## src/rtl/status_monitor_if.sv

```systemverilog
// AXI-Stream status channel: one instance per direction, master drives tdata/tvalid.
interface status_monitor_if #(
  parameter int unsigned WIDTH = 24
);
  logic [WIDTH-1:0] tdata;
  logic             tvalid;
  logic             tready;

  modport master (output tdata, output tvalid, input tready);
  modport slave  (input tdata, input tvalid, output tready);
endinterface

```

## src/rtl/status_monitor.sv

```systemverilog
// Status sink: buffers accepted status words in a FIFO drained over AXI-Stream,
// with saturating beat/drop counters and sticky error/overflow flags.
module status_monitor #(
  parameter int unsigned      WIDTH        = 24,
  parameter int unsigned      DEPTH        = 8,
  parameter int unsigned      CNT_W        = 16,
  parameter logic [WIDTH-1:0] ERR_MASK     = '0,
  parameter bit               BACKPRESSURE = 1'b0
) (
  input  logic                    aclk,
  input  logic                    areset,
  status_monitor_if.slave         s_axis_status,
  status_monitor_if.master        m_axis_status,
  input  logic                    clear,
  output logic [$clog2(DEPTH):0]  level,
  output logic [CNT_W-1:0]        beat_count,
  output logic [CNT_W-1:0]        drop_count,
  output logic                    err_sticky,
  output logic                    ovf_sticky
);
  localparam int unsigned PW = $clog2(DEPTH);
  localparam int unsigned LW = PW + 1;

  logic [WIDTH-1:0] mem [DEPTH];
  logic [PW-1:0]    wr_ptr;
  logic [PW-1:0]    rd_ptr;
  logic             full;
  logic             ready;
  logic             push;
  logic             pop;
  logic             drop;
  logic             err_hit;

  // Ready depends only on registered level (and reset), never on the drain side.
  assign ready = BACKPRESSURE ? ~(full | areset) : 1'b1;

  always_comb begin
    full    = (level == LW'(DEPTH));
    push    = s_axis_status.tvalid & ready & ~full;
    pop     = m_axis_status.tvalid & m_axis_status.tready;
    drop    = !BACKPRESSURE & s_axis_status.tvalid & full;
    err_hit = push & (|(s_axis_status.tdata & ERR_MASK));
  end

  assign s_axis_status.tready = ready;
  assign m_axis_status.tdata  = mem[rd_ptr];
  assign m_axis_status.tvalid = (level != '0);

  always_ff @(posedge aclk) begin
    if (areset) begin
      wr_ptr     <= '0;
      rd_ptr     <= '0;
      level      <= '0;
      beat_count <= '0;
      drop_count <= '0;
      err_sticky <= 1'b0;
      ovf_sticky <= 1'b0;
      for (int unsigned i = 0; i < DEPTH; i++) mem[i] <= '0;
    end else begin
      if (push) begin
        mem[wr_ptr] <= s_axis_status.tdata;
        wr_ptr      <= wr_ptr + PW'(1);
      end
      if (pop) rd_ptr <= rd_ptr + PW'(1);

      if (push && !pop)      level <= level + LW'(1);
      else if (!push && pop) level <= level - LW'(1);

      // Clear restarts accumulation from this cycle's events rather than zeroing.
      if (clear) begin
        beat_count <= CNT_W'(push);
        drop_count <= CNT_W'(drop);
        err_sticky <= err_hit;
        ovf_sticky <= drop;
      end else begin
        if (push && beat_count != '1) beat_count <= beat_count + CNT_W'(1);
        if (drop && drop_count != '1) drop_count <= drop_count + CNT_W'(1);
        err_sticky <= err_sticky | err_hit;
        ovf_sticky <= ovf_sticky | drop;
      end
    end
  end
endmodule
```

## src/flat_wrapper.sv

```systemverilog
// flat-port wrapper written by rule: the top's interface ports become plain ports
module status_monitor_flat 
#(
  parameter int unsigned      WIDTH        = 24,
  parameter int unsigned      DEPTH        = 8,
  parameter int unsigned      CNT_W        = 16,
  parameter logic [WIDTH-1:0] ERR_MASK     = '0,
  parameter bit               BACKPRESSURE = 1'b0
)
  (aclk, areset, clear, level, beat_count, drop_count, err_sticky, ovf_sticky, s_axis_status_tdata, s_axis_status_tvalid, s_axis_status_tready, m_axis_status_tdata, m_axis_status_tvalid, m_axis_status_tready);
  status_monitor_if #(.WIDTH(WIDTH)) s_axis_status_i ();
  status_monitor_if #(.WIDTH(WIDTH)) m_axis_status_i ();
  input  logic aclk;
  input  logic areset;
  input  logic clear;
  output logic [$clog2(DEPTH):0] level;
  output logic [CNT_W-1:0] beat_count;
  output logic [CNT_W-1:0] drop_count;
  output logic err_sticky;
  output logic ovf_sticky;
  input wire logic [$bits(s_axis_status_i.tdata)-1:0] s_axis_status_tdata;
  input wire logic [$bits(s_axis_status_i.tvalid)-1:0] s_axis_status_tvalid;
  output wire logic [$bits(s_axis_status_i.tready)-1:0] s_axis_status_tready;
  output wire logic [$bits(m_axis_status_i.tdata)-1:0] m_axis_status_tdata;
  output wire logic [$bits(m_axis_status_i.tvalid)-1:0] m_axis_status_tvalid;
  input wire logic [$bits(m_axis_status_i.tready)-1:0] m_axis_status_tready;
  assign s_axis_status_i.tdata = s_axis_status_tdata;
  assign s_axis_status_i.tvalid = s_axis_status_tvalid;
  assign s_axis_status_tready = s_axis_status_i.tready;
  assign m_axis_status_tdata = m_axis_status_i.tdata;
  assign m_axis_status_tvalid = m_axis_status_i.tvalid;
  assign m_axis_status_i.tready = m_axis_status_tready;
  status_monitor #(.WIDTH(WIDTH), .DEPTH(DEPTH), .CNT_W(CNT_W), .ERR_MASK(ERR_MASK), .BACKPRESSURE(BACKPRESSURE)) u_core (.aclk(aclk), .areset(areset), .s_axis_status(s_axis_status_i), .m_axis_status(m_axis_status_i), .clear(clear), .level(level), .beat_count(beat_count), .drop_count(drop_count), .err_sticky(err_sticky), .ovf_sticky(ovf_sticky));
endmodule
```

## config.mk

```make
export PLATFORM = asap7
export DESIGN_NAME = status_monitor_flat
export DESIGN_NICKNAME = d
export VERILOG_FILES = /design/src/rtl/status_monitor_if.sv /design/src/rtl/status_monitor.sv /design/src/flat_wrapper.sv
export SDC_FILE = /design/constraint.sdc
export NUM_CORES = 1
export LEC_CHECK = 0
export BUFFER_PORTS_ARGS = -buffer_cell BUFx4_ASAP7_75t_R
export CORE_MARGIN = 1.5
export CORE_UTILIZATION = 50
export CORNER = BC
export CTS_BUF_LIST = BUFx2_ASAP7_75t_R
export CTS_CLUSTER_DIAMETER = 5
export DETAILED_ROUTE_END_ITERATION = 7
export GPL_TIMING_DRIVEN = 1
export PLACE_DENSITY = 0.8
export SYNTH_ARGS = -nofsm -noshare
export SYNTH_HDL_FRONTEND = slang
export SYNTH_SLANG_ARGS = --single-unit
```

## constraint.sdc

```tcl
# times in ps, capacitances in fF
create_clock -name aclk -period 190 [get_ports aclk]
set_input_delay 47.5 -clock aclk [delete_from_list [all_inputs] [get_ports aclk]]
set_output_delay 47.5 -clock aclk [all_outputs]
set_load 3 [all_outputs]
```

==> impl_metrics.csv, run 1 <==
group,metric,value,unit
floorplanning,fp-row-count,67,
worst_setup_path,endpoint,"m_axis_status_tdata[2]",
placement,hpwl,2.46,mm
sta,worst_pin_slew,191,ps
placement,io_buffers,90,
floorplanning,coreArea,333,µm²
placement,finalWeightedCongestion,0.561,
worst_setup_path,ff2ff_setup_slack,-41,ps
final_layout,layout_commonest_cell,"DFFHQNx1",
floorplanning,die-area,459,µm²
worst_setup_path,crit_chain,"BUFx3 -> INVx3 -> BUFx4f -> OA211x2 -> OR3x1 -> OA21x2 -> BUFx4",
power,power,5630,µW
sta,report.final.slew_viol_count,0,
routing,dr.pass1.iters,4,
cts,clk_pin_slew,23,ps
placement,placed_cell_area,189,µm²
sta,hold_violations,0,
min_path,hold_depth,3,
routing,drc,0,
routing,drt_iter0_drc,298,
cts,ctsLongestPathBuffers,3,
cts,numCtsBuffers,44,
global_routing,grt_max_degree,47,
global_routing,grt_first_pass_wirelength,6.77,mm
final_layout,multi_input_area,98.2,µm²
sta,slew-limit-headroom,40.2,%
floorplanning,die_h,21.4,µm
sta,rsz0062_at_grt,"yes",
final_layout,fin_area,229,µm²
synthesis,synthCells,1264,
global_routing,grt_pass1_vias,12600,
cts,numClockSinks,238,
cts,cts-root-buf,"BUFx2",
power,p_leak,0.178,µW
cts,clk_latency,75,ps
worst_setup_path,r2r_end,"u_core.mem[1][2]",
global_routing,grtUsageTotal,11.4,%
worst_setup_path,slowest_delay,47,ps
final_layout,seqCellArea,69.5,µm²
routing,wl_per_cell,2.66,µm
run,max_cap_violations,0,
floorplanning,die_x,21.4,µm
synthesis,synth_area,170,µm²
final_layout,antennaDiodeCount,0,
floorplanning,ioPinCount,93,
worst_setup_path,crit_arrival,261,ps
sta,period_minus_slack,309,ps
sta,setup_violations,283,
sta,final.setup.worst_slack,-119,ps
cts,htree_levels,2,
routing,routed_wl,4.61,mm
final_layout,post_route_cells_drive_above_1_share,53.9,%
final_layout,mostFrequentLayoutCells,"DFFHQNx1, AO21x1, BUFx3, BUFx6f, OA211x2",
min_path,hold_path_startpoint,"s_axis_status_tdata[13]",
worst_setup_path,r2r_cells,10,
floorplanning,start_util,51.0,%
global_routing,grt_overflow_total,0,
cts,tritoncts,"built",
placement,dp_slack,-37.4,ps
sta,max_clock_freq,3240,MHz
sta,fin_crit_sh,163,%
synthesis,synth_warnings,1,
worst_setup_path,r2r_start,"u_core.level[0]",
final_layout,num-fill-cells,1238,
power,peakVddDrop,0.00785,V
worst_setup_path,crit_type,"flop to primary output",
min_path,hold_class,"primary input to flop",
worst_setup_path,path_max_fanout,12,
synthesis,synth_nets,1294,
outcome,outcome,"complete, but fails checks",
outcome,violations,"setup timing",
routing,num_vias,13700,
synthesis,ys_ff_latch,238,
final_layout,syn_to_final_growth,35.1,%
worst_setup_path,cp_slowest_cell,"DFFHQNx2",
synthesis,avgSynthCellArea,0.134,µm²
sta,setup_tns,-8073,ps
power,p_per_area,24600,nW/µm²
synthesis,synth_seq_area_share,40.9,%
worst_setup_path,cp-start-kind,"flop",
routing,ant_nets,0,
final_layout,nNetsFinal,1605,
worst_setup_path,crit_required,143,ps
sta,fin_skew,10.9,ps
routing,via_per_inst,7.91,
worst_setup_path,critical_path.endpoint_type,"primary output",
synthesis,ys_types,35,
## power by group
part | total, µW | internal [µW] | switching, µW
registers | 2070 | 1990 | 72.5
clock network | 1180 | 454 | 729
logic | 2390 | 1290 | 1100
total | 5630 | 3730 | 1900
## timing repair
action | 4_1_cts | 5_1_grt
gates resized for setup | 329 | 116
setup buffers | 88 | 36
endpoints found under the hold margin | 185 | 0
setup endpoints to repair | 262 | 292
hold buffers | 25 | 0
pin swaps | 120 | 84
gates cloned | 33 | 5
## final cells by class
cell class / instances / area share, %
Multi-Input combinational cell: 791 / 42.8
Sequential cell: 238 / 30.3
Timing Repair Buffer: 377 / 20.3
Inverter: 121 / 2.62
Clock buffer: 64 / 2.03
Tap cell: 134 / 1.70
Clock inverter: 7 / 0.223
Tie cell: 2 / 0.0381
## stage by stage
stage               hold WS [ps]  utilization, %  std cells
floorplan                   37.1               -       1264
global placement            45.0            56.6       1501
detailed placement          44.8            56.6       1501
CTS                         4.73            66.4       1711
global route              -0.172            68.8       1734
finish                      5.38            68.8       1734
## worst max-delay path, delay by kind of cell, from the launching register on
kind                   cells  cell delay, ps
AO/OA/AOI/OAI              2              43
buffers and inverters      4              67
flip-flops                 1              47
AND/OR/NAND/NOR            1              22
## cell usage after synthesis
cell type,count,area (µm²)
DFFHQNx1,238,69.4
BUFx2,101,7.36
XOR2x2,1,0.160
OR3x1,36,3.15
INVx4,1,0.0875
XNOR2x2,14,2.25
AND3x1,14,1.22
OAI21x1,85,9.91
TIEHIx1,1,0.0437
NAND2x1,83,7.26
OR2x2,28,2.45
BUFx3,5,0.437
OR3x4,1,0.131
OR4x1,15,1.53
AND5x1,3,0.350
AND2x2,17,1.49
NAND3x1,2,0.321
OR3x2,1,0.102
AO21x1,153,13.4
OR5x1,7,0.816
AOI21x1,4,0.467
TIELOx1,1,0.0437
AOI211x1,1,0.175
FAx1,1,0.204
OR2x4,1,0.117
BUFx4f,5,0.583
OA21x2,79,8.06
AO22x1,24,3.15
NOR3x1,98,15.7
NOR2x1,12,1.05
AND4x1,5,0.510
AOI221x1,1,0.204
INVx1,120,5.25
OA211x2,105,12.2
BUFx6f,1,0.146
## layer usage
metal	vias to the layer above	global-route usage, %	wire [µm]
M7	-	0	0
M6	0	0	0
M5	0	2.46	176
M4	192	3.19	643
M3	1084	24.2	2330
M2	7497	25.2	1460
M1	4940	-	-
## sequential cells by signal, summed over array words and instances (netlist names), named ones only
name / cells
u_core.mem: 192
u_core.ovf_sticky: 1
u_core.beat_count: 16
u_core.wr_ptr: 3
u_core.rd_ptr: 3
u_core.level: 4
u_core.drop_count: 16
## cell families after synthesis
family,Yosys count,share of synthesized area [%]
AND/OR/NAND/NOR,323,21.3
other,2,0.0515
adder cells (fa/ha/maj),1,0.120
XOR/XNOR,15,1.42
AO/OA/AOI/OAI,452,28.0
buffers and inverters,233,8.17
flip-flops,238,40.9
## worst min path at each step
stage / to / slack, ps
2_1_floorplan: u_core.beat_count[15] / 37
3_3_place_gp: u_core.mem[7][9] / 45
3_5_place_dp: u_core.mem[7][21] / 45
4_1_cts: u_core.mem[5][0] / 5
5_1_grt: u_core.mem[5][0] / -0.2
6_report: u_core.mem[7][13] / 5
(Power assumes the default switching activity.)
==> run 2, diff against run 1 <==
--- a/config.mk
+++ b/config.mk
@@ -5,15 +5,16 @@
 export SDC_FILE = /design/constraint.sdc
 export NUM_CORES = 1
 export LEC_CHECK = 0
-export BUFFER_PORTS_ARGS = -buffer_cell BUFx4_ASAP7_75t_R
+export CORE_ASPECT_RATIO = 1.25
 export CORE_MARGIN = 1.5
 export CORE_UTILIZATION = 50
 export CORNER = BC
-export CTS_BUF_LIST = BUFx2_ASAP7_75t_R
+export CTS_BUF_LIST = BUFx8_ASAP7_75t_R
 export CTS_CLUSTER_DIAMETER = 5
 export DETAILED_ROUTE_END_ITERATION = 7
+export DONT_BUFFER_PORTS = 1
 export GPL_TIMING_DRIVEN = 1
-export PLACE_DENSITY = 0.8
+export PLACE_DENSITY = 0.77
 export SYNTH_ARGS = -nofsm -noshare
 export SYNTH_HDL_FRONTEND = slang
 export SYNTH_SLANG_ARGS = --single-unit
==> run 2 against run 1 <==
The flow still finishes with violations (setup timing). Sequential cell count unchanged. Worst setup slack better by 27 ps. Clock-buffer cell count down 31. Clock power up 36%. Sequential power about the same. Register-to-register slack better by 9 ps. Wire length down 10%. Non-clock buffer count down 154. Utilization down 6.7 points. Power up 0.40%. Via count down 9.2%. Critical path type unchanged. Critical endpoint is now m_axis_status_tdata[11]. Largest cell class unchanged. Largest power group is now registers.
==> impl_metrics.csv, run 2 (synthesis gave the netlist of run 1 again) <==
group,metric,value,unit
outcome,outcome,"complete, but fails checks",
outcome,violations,"setup timing",
global_routing,grt_pass1_vias,11500,
final_layout,mostFrequentLayoutCells,"DFFHQNx1, AO21x1, INVx1, OA211x2, BUFx3",
sta,setup_tns,-6197,ps
floorplanning,die_x,19.5,µm
final_layout,antennaDiodeCount,0,
routing,dr.pass1.iters,4,
sta,final.setup.worst_slack,-92.4,ps
final_layout,top_register,"u_core.mem",
routing,wl_per_cell,2.61,µm
worst_setup_path,path_max_fanout,20,
final_layout,syn_to_final_growth,21.6,%
global_routing,grt_first_pass_wirelength,6.24,mm
cts,numCtsBuffers,31,
routing,dr_wl_m4,566,µm
global_routing,grtUsageTotal,10.4,%
worst_setup_path,cp-start-kind,"flop",
floorplanning,start_util,51.1,%
routing,via_per_inst,7.87,
sta,fin_crit_sh,149,%
worst_setup_path,crit_type,"flop to primary output",
sta,period_minus_slack,282,ps
sta,max_clock_freq,3540,MHz
cts,tritoncts,"built",
final_layout,final_util,62.1,%
final_layout,post_route_cells_drive_above_1_share,42.2,%
global_routing,grt_max_degree,151,
power,peakVddDrop,0.0164,V
floorplanning,die_h,23.6,µm
cts,clk_latency,65,ps
cts,ctsLongestPathBuffers,3,
final_layout,largest_register_ffs,192,
sta,fin_skew,4.18,ps
routing,ant_nets,0,
cts,cts-root-buf,"BUFx8",
min_path,hold_class,"primary input to flop",
run,max_cap_violations,0,
sta,hold_violations,0,
sta,setup_violations,249,
placement,hpwl,2.51,mm
floorplanning,ioPinCount,93,
power,p_per_area,27400,nW/µm²
worst_setup_path,crit_arrival,235,ps
routing,drt_iter0_drc,303,
sta,slew-limit-headroom,36.5,%
floorplanning,coreArea,332,µm²
final_layout,nNetsFinal,1439,
sta,report.final.slew_viol_count,0,
placement,io_buffers,0,
final_layout,reg.largest.list,"u_core.mem (192), u_core.beat_count (16), u_core.drop_count (16)",
worst_setup_path,critical_path.endpoint_type,"primary output",
cts,clk_pin_slew,12,ps
routing,routed_wl,4.13,mm
worst_setup_path,slowest_delay,53,ps
power,p_leak,0.151,µW
placement,finalWeightedCongestion,0.555,
cts,numClockSinks,238,
power,power,5660,µW
floorplanning,fp-row-count,75,
routing,drc,0,
final_layout,layout_commonest_cell,"DFFHQNx1",
sta,rsz0062_at_grt,"yes",
routing,drt-m2-wl,1.34,mm
routing,num_vias,12500,
worst_setup_path,crit_chain,"BUFx12f -> BUFx6f -> OA211x2 -> OR3x1 -> OA21x2",
worst_setup_path,cp_slowest_cell,"DFFHQNx2",
routing,top_layer,"M5",
routing,wl_m3,2.15,mm
cts,htree_levels,1,
worst_setup_path,crit_required,143,ps
sta,worst_pin_slew,203,ps
global_routing,grt_overflow_total,0,
floorplanning,die-area,460,µm²
run 2: changes by cell type in the layout (fill, tap and decap cells not counted), moves of 11 or more:
cell / previous run / this run
BUFx12f: 34 / 14
BUFx6f: 120 / 71
INVx2: 27 / 16
NOR3x2: 72 / 32
AO22x1: 1 / 24
BUFx3: 140 / 99
NOR3x1: 26 / 66
INVx1: 86 / 113
BUFx8: 0 / 33
AO22x2: 23 / 0
BUFx2: 93 / 32
BUFx4: 41 / 1
run 2: power breakdown:
| group | leakage [µW] | internal [µW] | total [µW] | switching, µW |
|---|---|---|---|---|
| clock network | 0.00608 | 836 | 1610 | 777 |
| logic | 0.106 | 966 | 1960 | 997 |
| registers | 0.0394 | 2010 | 2080 | 74.2 |
| total | 0.151 | 3810 | 5660 | 1850 |
run 2: per-layer routing:
layer / global-route usage, % / up-vias
M1: - / 4644
M5: 1.51 / 0
M6: 0 / 0
M4: 3.91 / 69
M3: 22.7 / 827
M7: 0 / -
M2: 21.9 / 6917
run 2: final timing paths:
kind	slack, ps	cells after the start	end	start
min reg2reg	46	2	u_core.mem[6][21]	u_core.mem[6][21]
max reg2reg	-32	8	u_core.mem[5][22]	u_core.level[0]
min	2	2	u_core.ovf_sticky	s_axis_status_tvalid
max	-92	5	m_axis_status_tdata[11]	flop
run 2: area by class of cell:
cell class                      instances  area (µm²)
Fill cell                            1399         126
Multi-Input combinational cell        792        92.8
Sequential cell                       238        69.5
Timing Repair Buffer                  223        26.4
Clock buffer                           33        5.77
Inverter                              121        5.66
Tap cell                              150        4.37
Clock inverter                         24        1.85
Tie cell                                2      0.0875
run 2: what timing repair did:
item	4_1_cts	5_1_grt
setup buffers	35	17
pin swaps	110	37
cloned	29	1
endpoints found under the setup margin	254	260
hold buffers	26	1
resized for setup	128	66
endpoints found under the hold margin	197	2
run 2: metrics by stage:
step / std cells / cell area [µm²] / hold slack (ps) / setup WS [ps]
3_3_place_gp: 1433 / 181 / 45.0 / -69.7
5_1_grt: 1583 / 206 / -0.415 / -99.9
2_1_floorplan: 1264 / 173 / 37.1 / -31.1
3_5_place_dp: 1433 / 181 / 44.9 / -76.3
6_report: 1583 / 206 / 2.19 / -92.4
4_1_cts: 1580 / 203 / 0.296 / -92.3
run 2: critical path, delay by kind of cell (launching register included):
family	cells	cell delay (ps)
AND/OR/NAND/NOR	1	23
buffers and inverters	2	40
flip-flops	1	53
AO/OA/AOI/OAI	2	47
==> run 3, diff against run 2 <==
--- a/config.mk
+++ b/config.mk
@@ -15,6 +15,7 @@
 export DONT_BUFFER_PORTS = 1
 export GPL_TIMING_DRIVEN = 1
 export PLACE_DENSITY = 0.77
+export SKIP_CTS_REPAIR_TIMING = 1
 export SYNTH_ARGS = -nofsm -noshare
 export SYNTH_HDL_FRONTEND = slang
 export SYNTH_SLANG_ARGS = --single-unit
==> run 3 against run 2 <==
The run ends with slew limit, setup timing unresolved. Sequential cell count is the same. Clock skew grew 0.92 ps. Wire length grew 0.87%. Fmax shrank 0.97%. Final area is essentially flat. Power grew 0.91%. Sequential share of layout area is essentially flat. Clock-buffer cell count is the same. Register-to-register slack lost 5 ps. Utilization is essentially flat. Largest power group unchanged.
==> impl_metrics.csv, run 3 (synthesis gave the netlist of run 1 again) <==
group,metric,value,unit
power,swShare,32.7,%
power,p_leak,0.153,µW
floorplanning,fp-row-count,75,
routing,drt_iter0_drc,252,
cts,cts-root-buf,"BUFx8",
final_layout,mostFrequentLayoutCells,"DFFHQNx1, AO21x1, INVx1, OA211x2, BUFx3",
routing,routed_wl,4.16,mm
routing,via_per_inst,7.84,
sta,whs,1.63,ps
sta,setup_violations,254,
worst_setup_path,crit_required,143,ps
sta,hold_violations,0,
outcome,outcome,"complete, but fails checks",
power,p_per_area,27700,nW/µm²
final_layout,post_route_cells_drive_above_1_share,42.1,%
cts,numCtsBuffers,31,
cts,clk_latency,66,ps
cts,ctsLongestPathBuffers,3,
final_layout,top_register,"u_core.mem",
run,max_cap_violations,0,
floorplanning,die-area,460,µm²
sta,report.final.slew_viol_count,2,
sta,final.setup.worst_slack,-95.2,ps
routing,num_vias,12500,
worst_setup_path,cp_slowest_cell,"DFFHQNx3",
power,p_comb_share,35.3,%
global_routing,gr-max-usage-layer,"M3",
routing,ant_nets,0,
final_layout,reg.largest.list,"u_core.mem (192), u_core.beat_count (16), u_core.drop_count (16)",
placement,dp_cells,1433,
global_routing,grt_pass1_vias,10800,
routing,drc,0,
global_routing,grt_first_pass_wirelength,5.56,mm
global_routing,use_m2,19.2,%
sta,worst_pin_slew,320,ps
global_routing,grt_max_degree,150,
worst_setup_path,crit_type,"flop to primary output",
floorplanning,ioPinCount,93,
worst_setup_path,critical_path.endpoint_type,"primary output",
sta,fin_skew,5.10,ps
floorplanning,coreArea,332,µm²
global_routing,grt_overflow_total,0,
power,p_int,3840,µW
routing,dr.pass1.iters,7,
power,p_clk_share,28.3,%
final_layout,largest_register_ffs,192,
sta,fin_crit_sh,150,%
final_layout,layout_commonest_cell,"DFFHQNx1",
power,seqPwrFrac,36.4,%
min_path,hold_class,"primary input to flop",
outcome,violations,"slew limit, setup timing",
power,peakVddDrop,0.0165,V
worst_setup_path,slowest_delay,53,ps
worst_setup_path,cp-start-kind,"flop",
global_routing,grt_use_m3,19.5,%
worst_setup_path,crit_chain,"BUFx12f -> BUFx6f -> NAND2x1 -> OA211x2 -> OR3x1 -> OA21x2",
floorplanning,die_x,19.5,µm
cts,tritoncts,"built",
power,power_switching,1870,µW
final_layout,multi_input_area,91.4,µm²
sta,max_clock_freq,3510,MHz
sta,rsz0062_at_grt,"yes",
final_layout,syn_to_final_growth,21.6,%
floorplanning,die_h,23.6,µm
placement,dp_slack,-76.3,ps
sta,slew-limit-headroom,-0.0764,%
worst_setup_path,path_max_fanout,12,
routing,wl_per_cell,2.61,µm
final_layout,nNetsFinal,1451,
global_routing,grtUsageTotal,9.10,%
worst_setup_path,crit_arrival,238,ps
sta,period_minus_slack,285,ps
final_layout,num-fill-cells,1405,
cts,htree_levels,1,
cts,numClockSinks,238,
worst_setup_path,cp_top_family,"flip-flops",
placement,io_buffers,0,
final_layout,seqCellArea,69.5,µm²
placement,hpwl,2.51,mm
final_layout,antennaDiodeCount,0,
floorplanning,start_util,51.1,%
cts,clk_pin_slew,12,ps
worst_setup_path,ff2ff_setup_slack,-37,ps
worst_setup_path,path_buf_inv,2,
final_layout,fin_cells,1595,
global_routing,m4_usage,3.79,%
placement,finalWeightedCongestion,0.555,
run 3: cell types whose count changed in the layout (fill, tap and decap cells not counted), sizes merged:
| cell | change |
|---|---|
| BUF | +13 |
| OR5 | -1 |
run 3: power groups by stage:
stage,Sequential [µW],Clock [µW],Combinational [µW]
after floorplan,2130,0,1420
after global placement,2130,0,1660
after detailed placement,2130,0,1680
after CTS,2070,1620,1680
after global routing,2080,1680,2080
final,2080,1610,2010
run 3: layer usage:
layer | routed length (µm) | vias to the layer above
M7 | 0 | -
M6 | 0 | 0
M5 | 82 | 0
M4 | 555 | 76
M3 | 2160 | 849
M2 | 1360 | 6902
M1 | - | 4673
run 3: layout make-up:
class                   instances  area share (%)
tie cells                       2          0.0424
inverters                     121            2.73
clock buffers                  33            2.80
flip-flops and latches        238            33.7
repair buffers                236            13.4
well taps                     150            2.12
multi-input cells             791            44.3
clock inverters                24           0.897
run 3: per-stage QoR:
step	instance area [µm²]	utilization, %	total power, µW	setup TNS [ps]
after global routing	206	62.1	5840	-8678
final	206	62.1	5710	-10460
after detailed placement	181	54.4	3810	-14476
after floorplan	173	-	3550	-3075
after global placement	181	54.4	3800	-13320
after CTS	189	56.7	5370	-5442
run 3: final timing paths:
path / from / to / cells after the start
setup / recovery: flop / m_axis_status_tdata[7] / 6
hold / removal: s_axis_status_tvalid / u_core.ovf_sticky / 2
setup reg to reg: u_core.level[2] / u_core.mem[1][13] / 9
hold reg to reg: u_core.mem[6][21] / u_core.mem[6][21] / 2
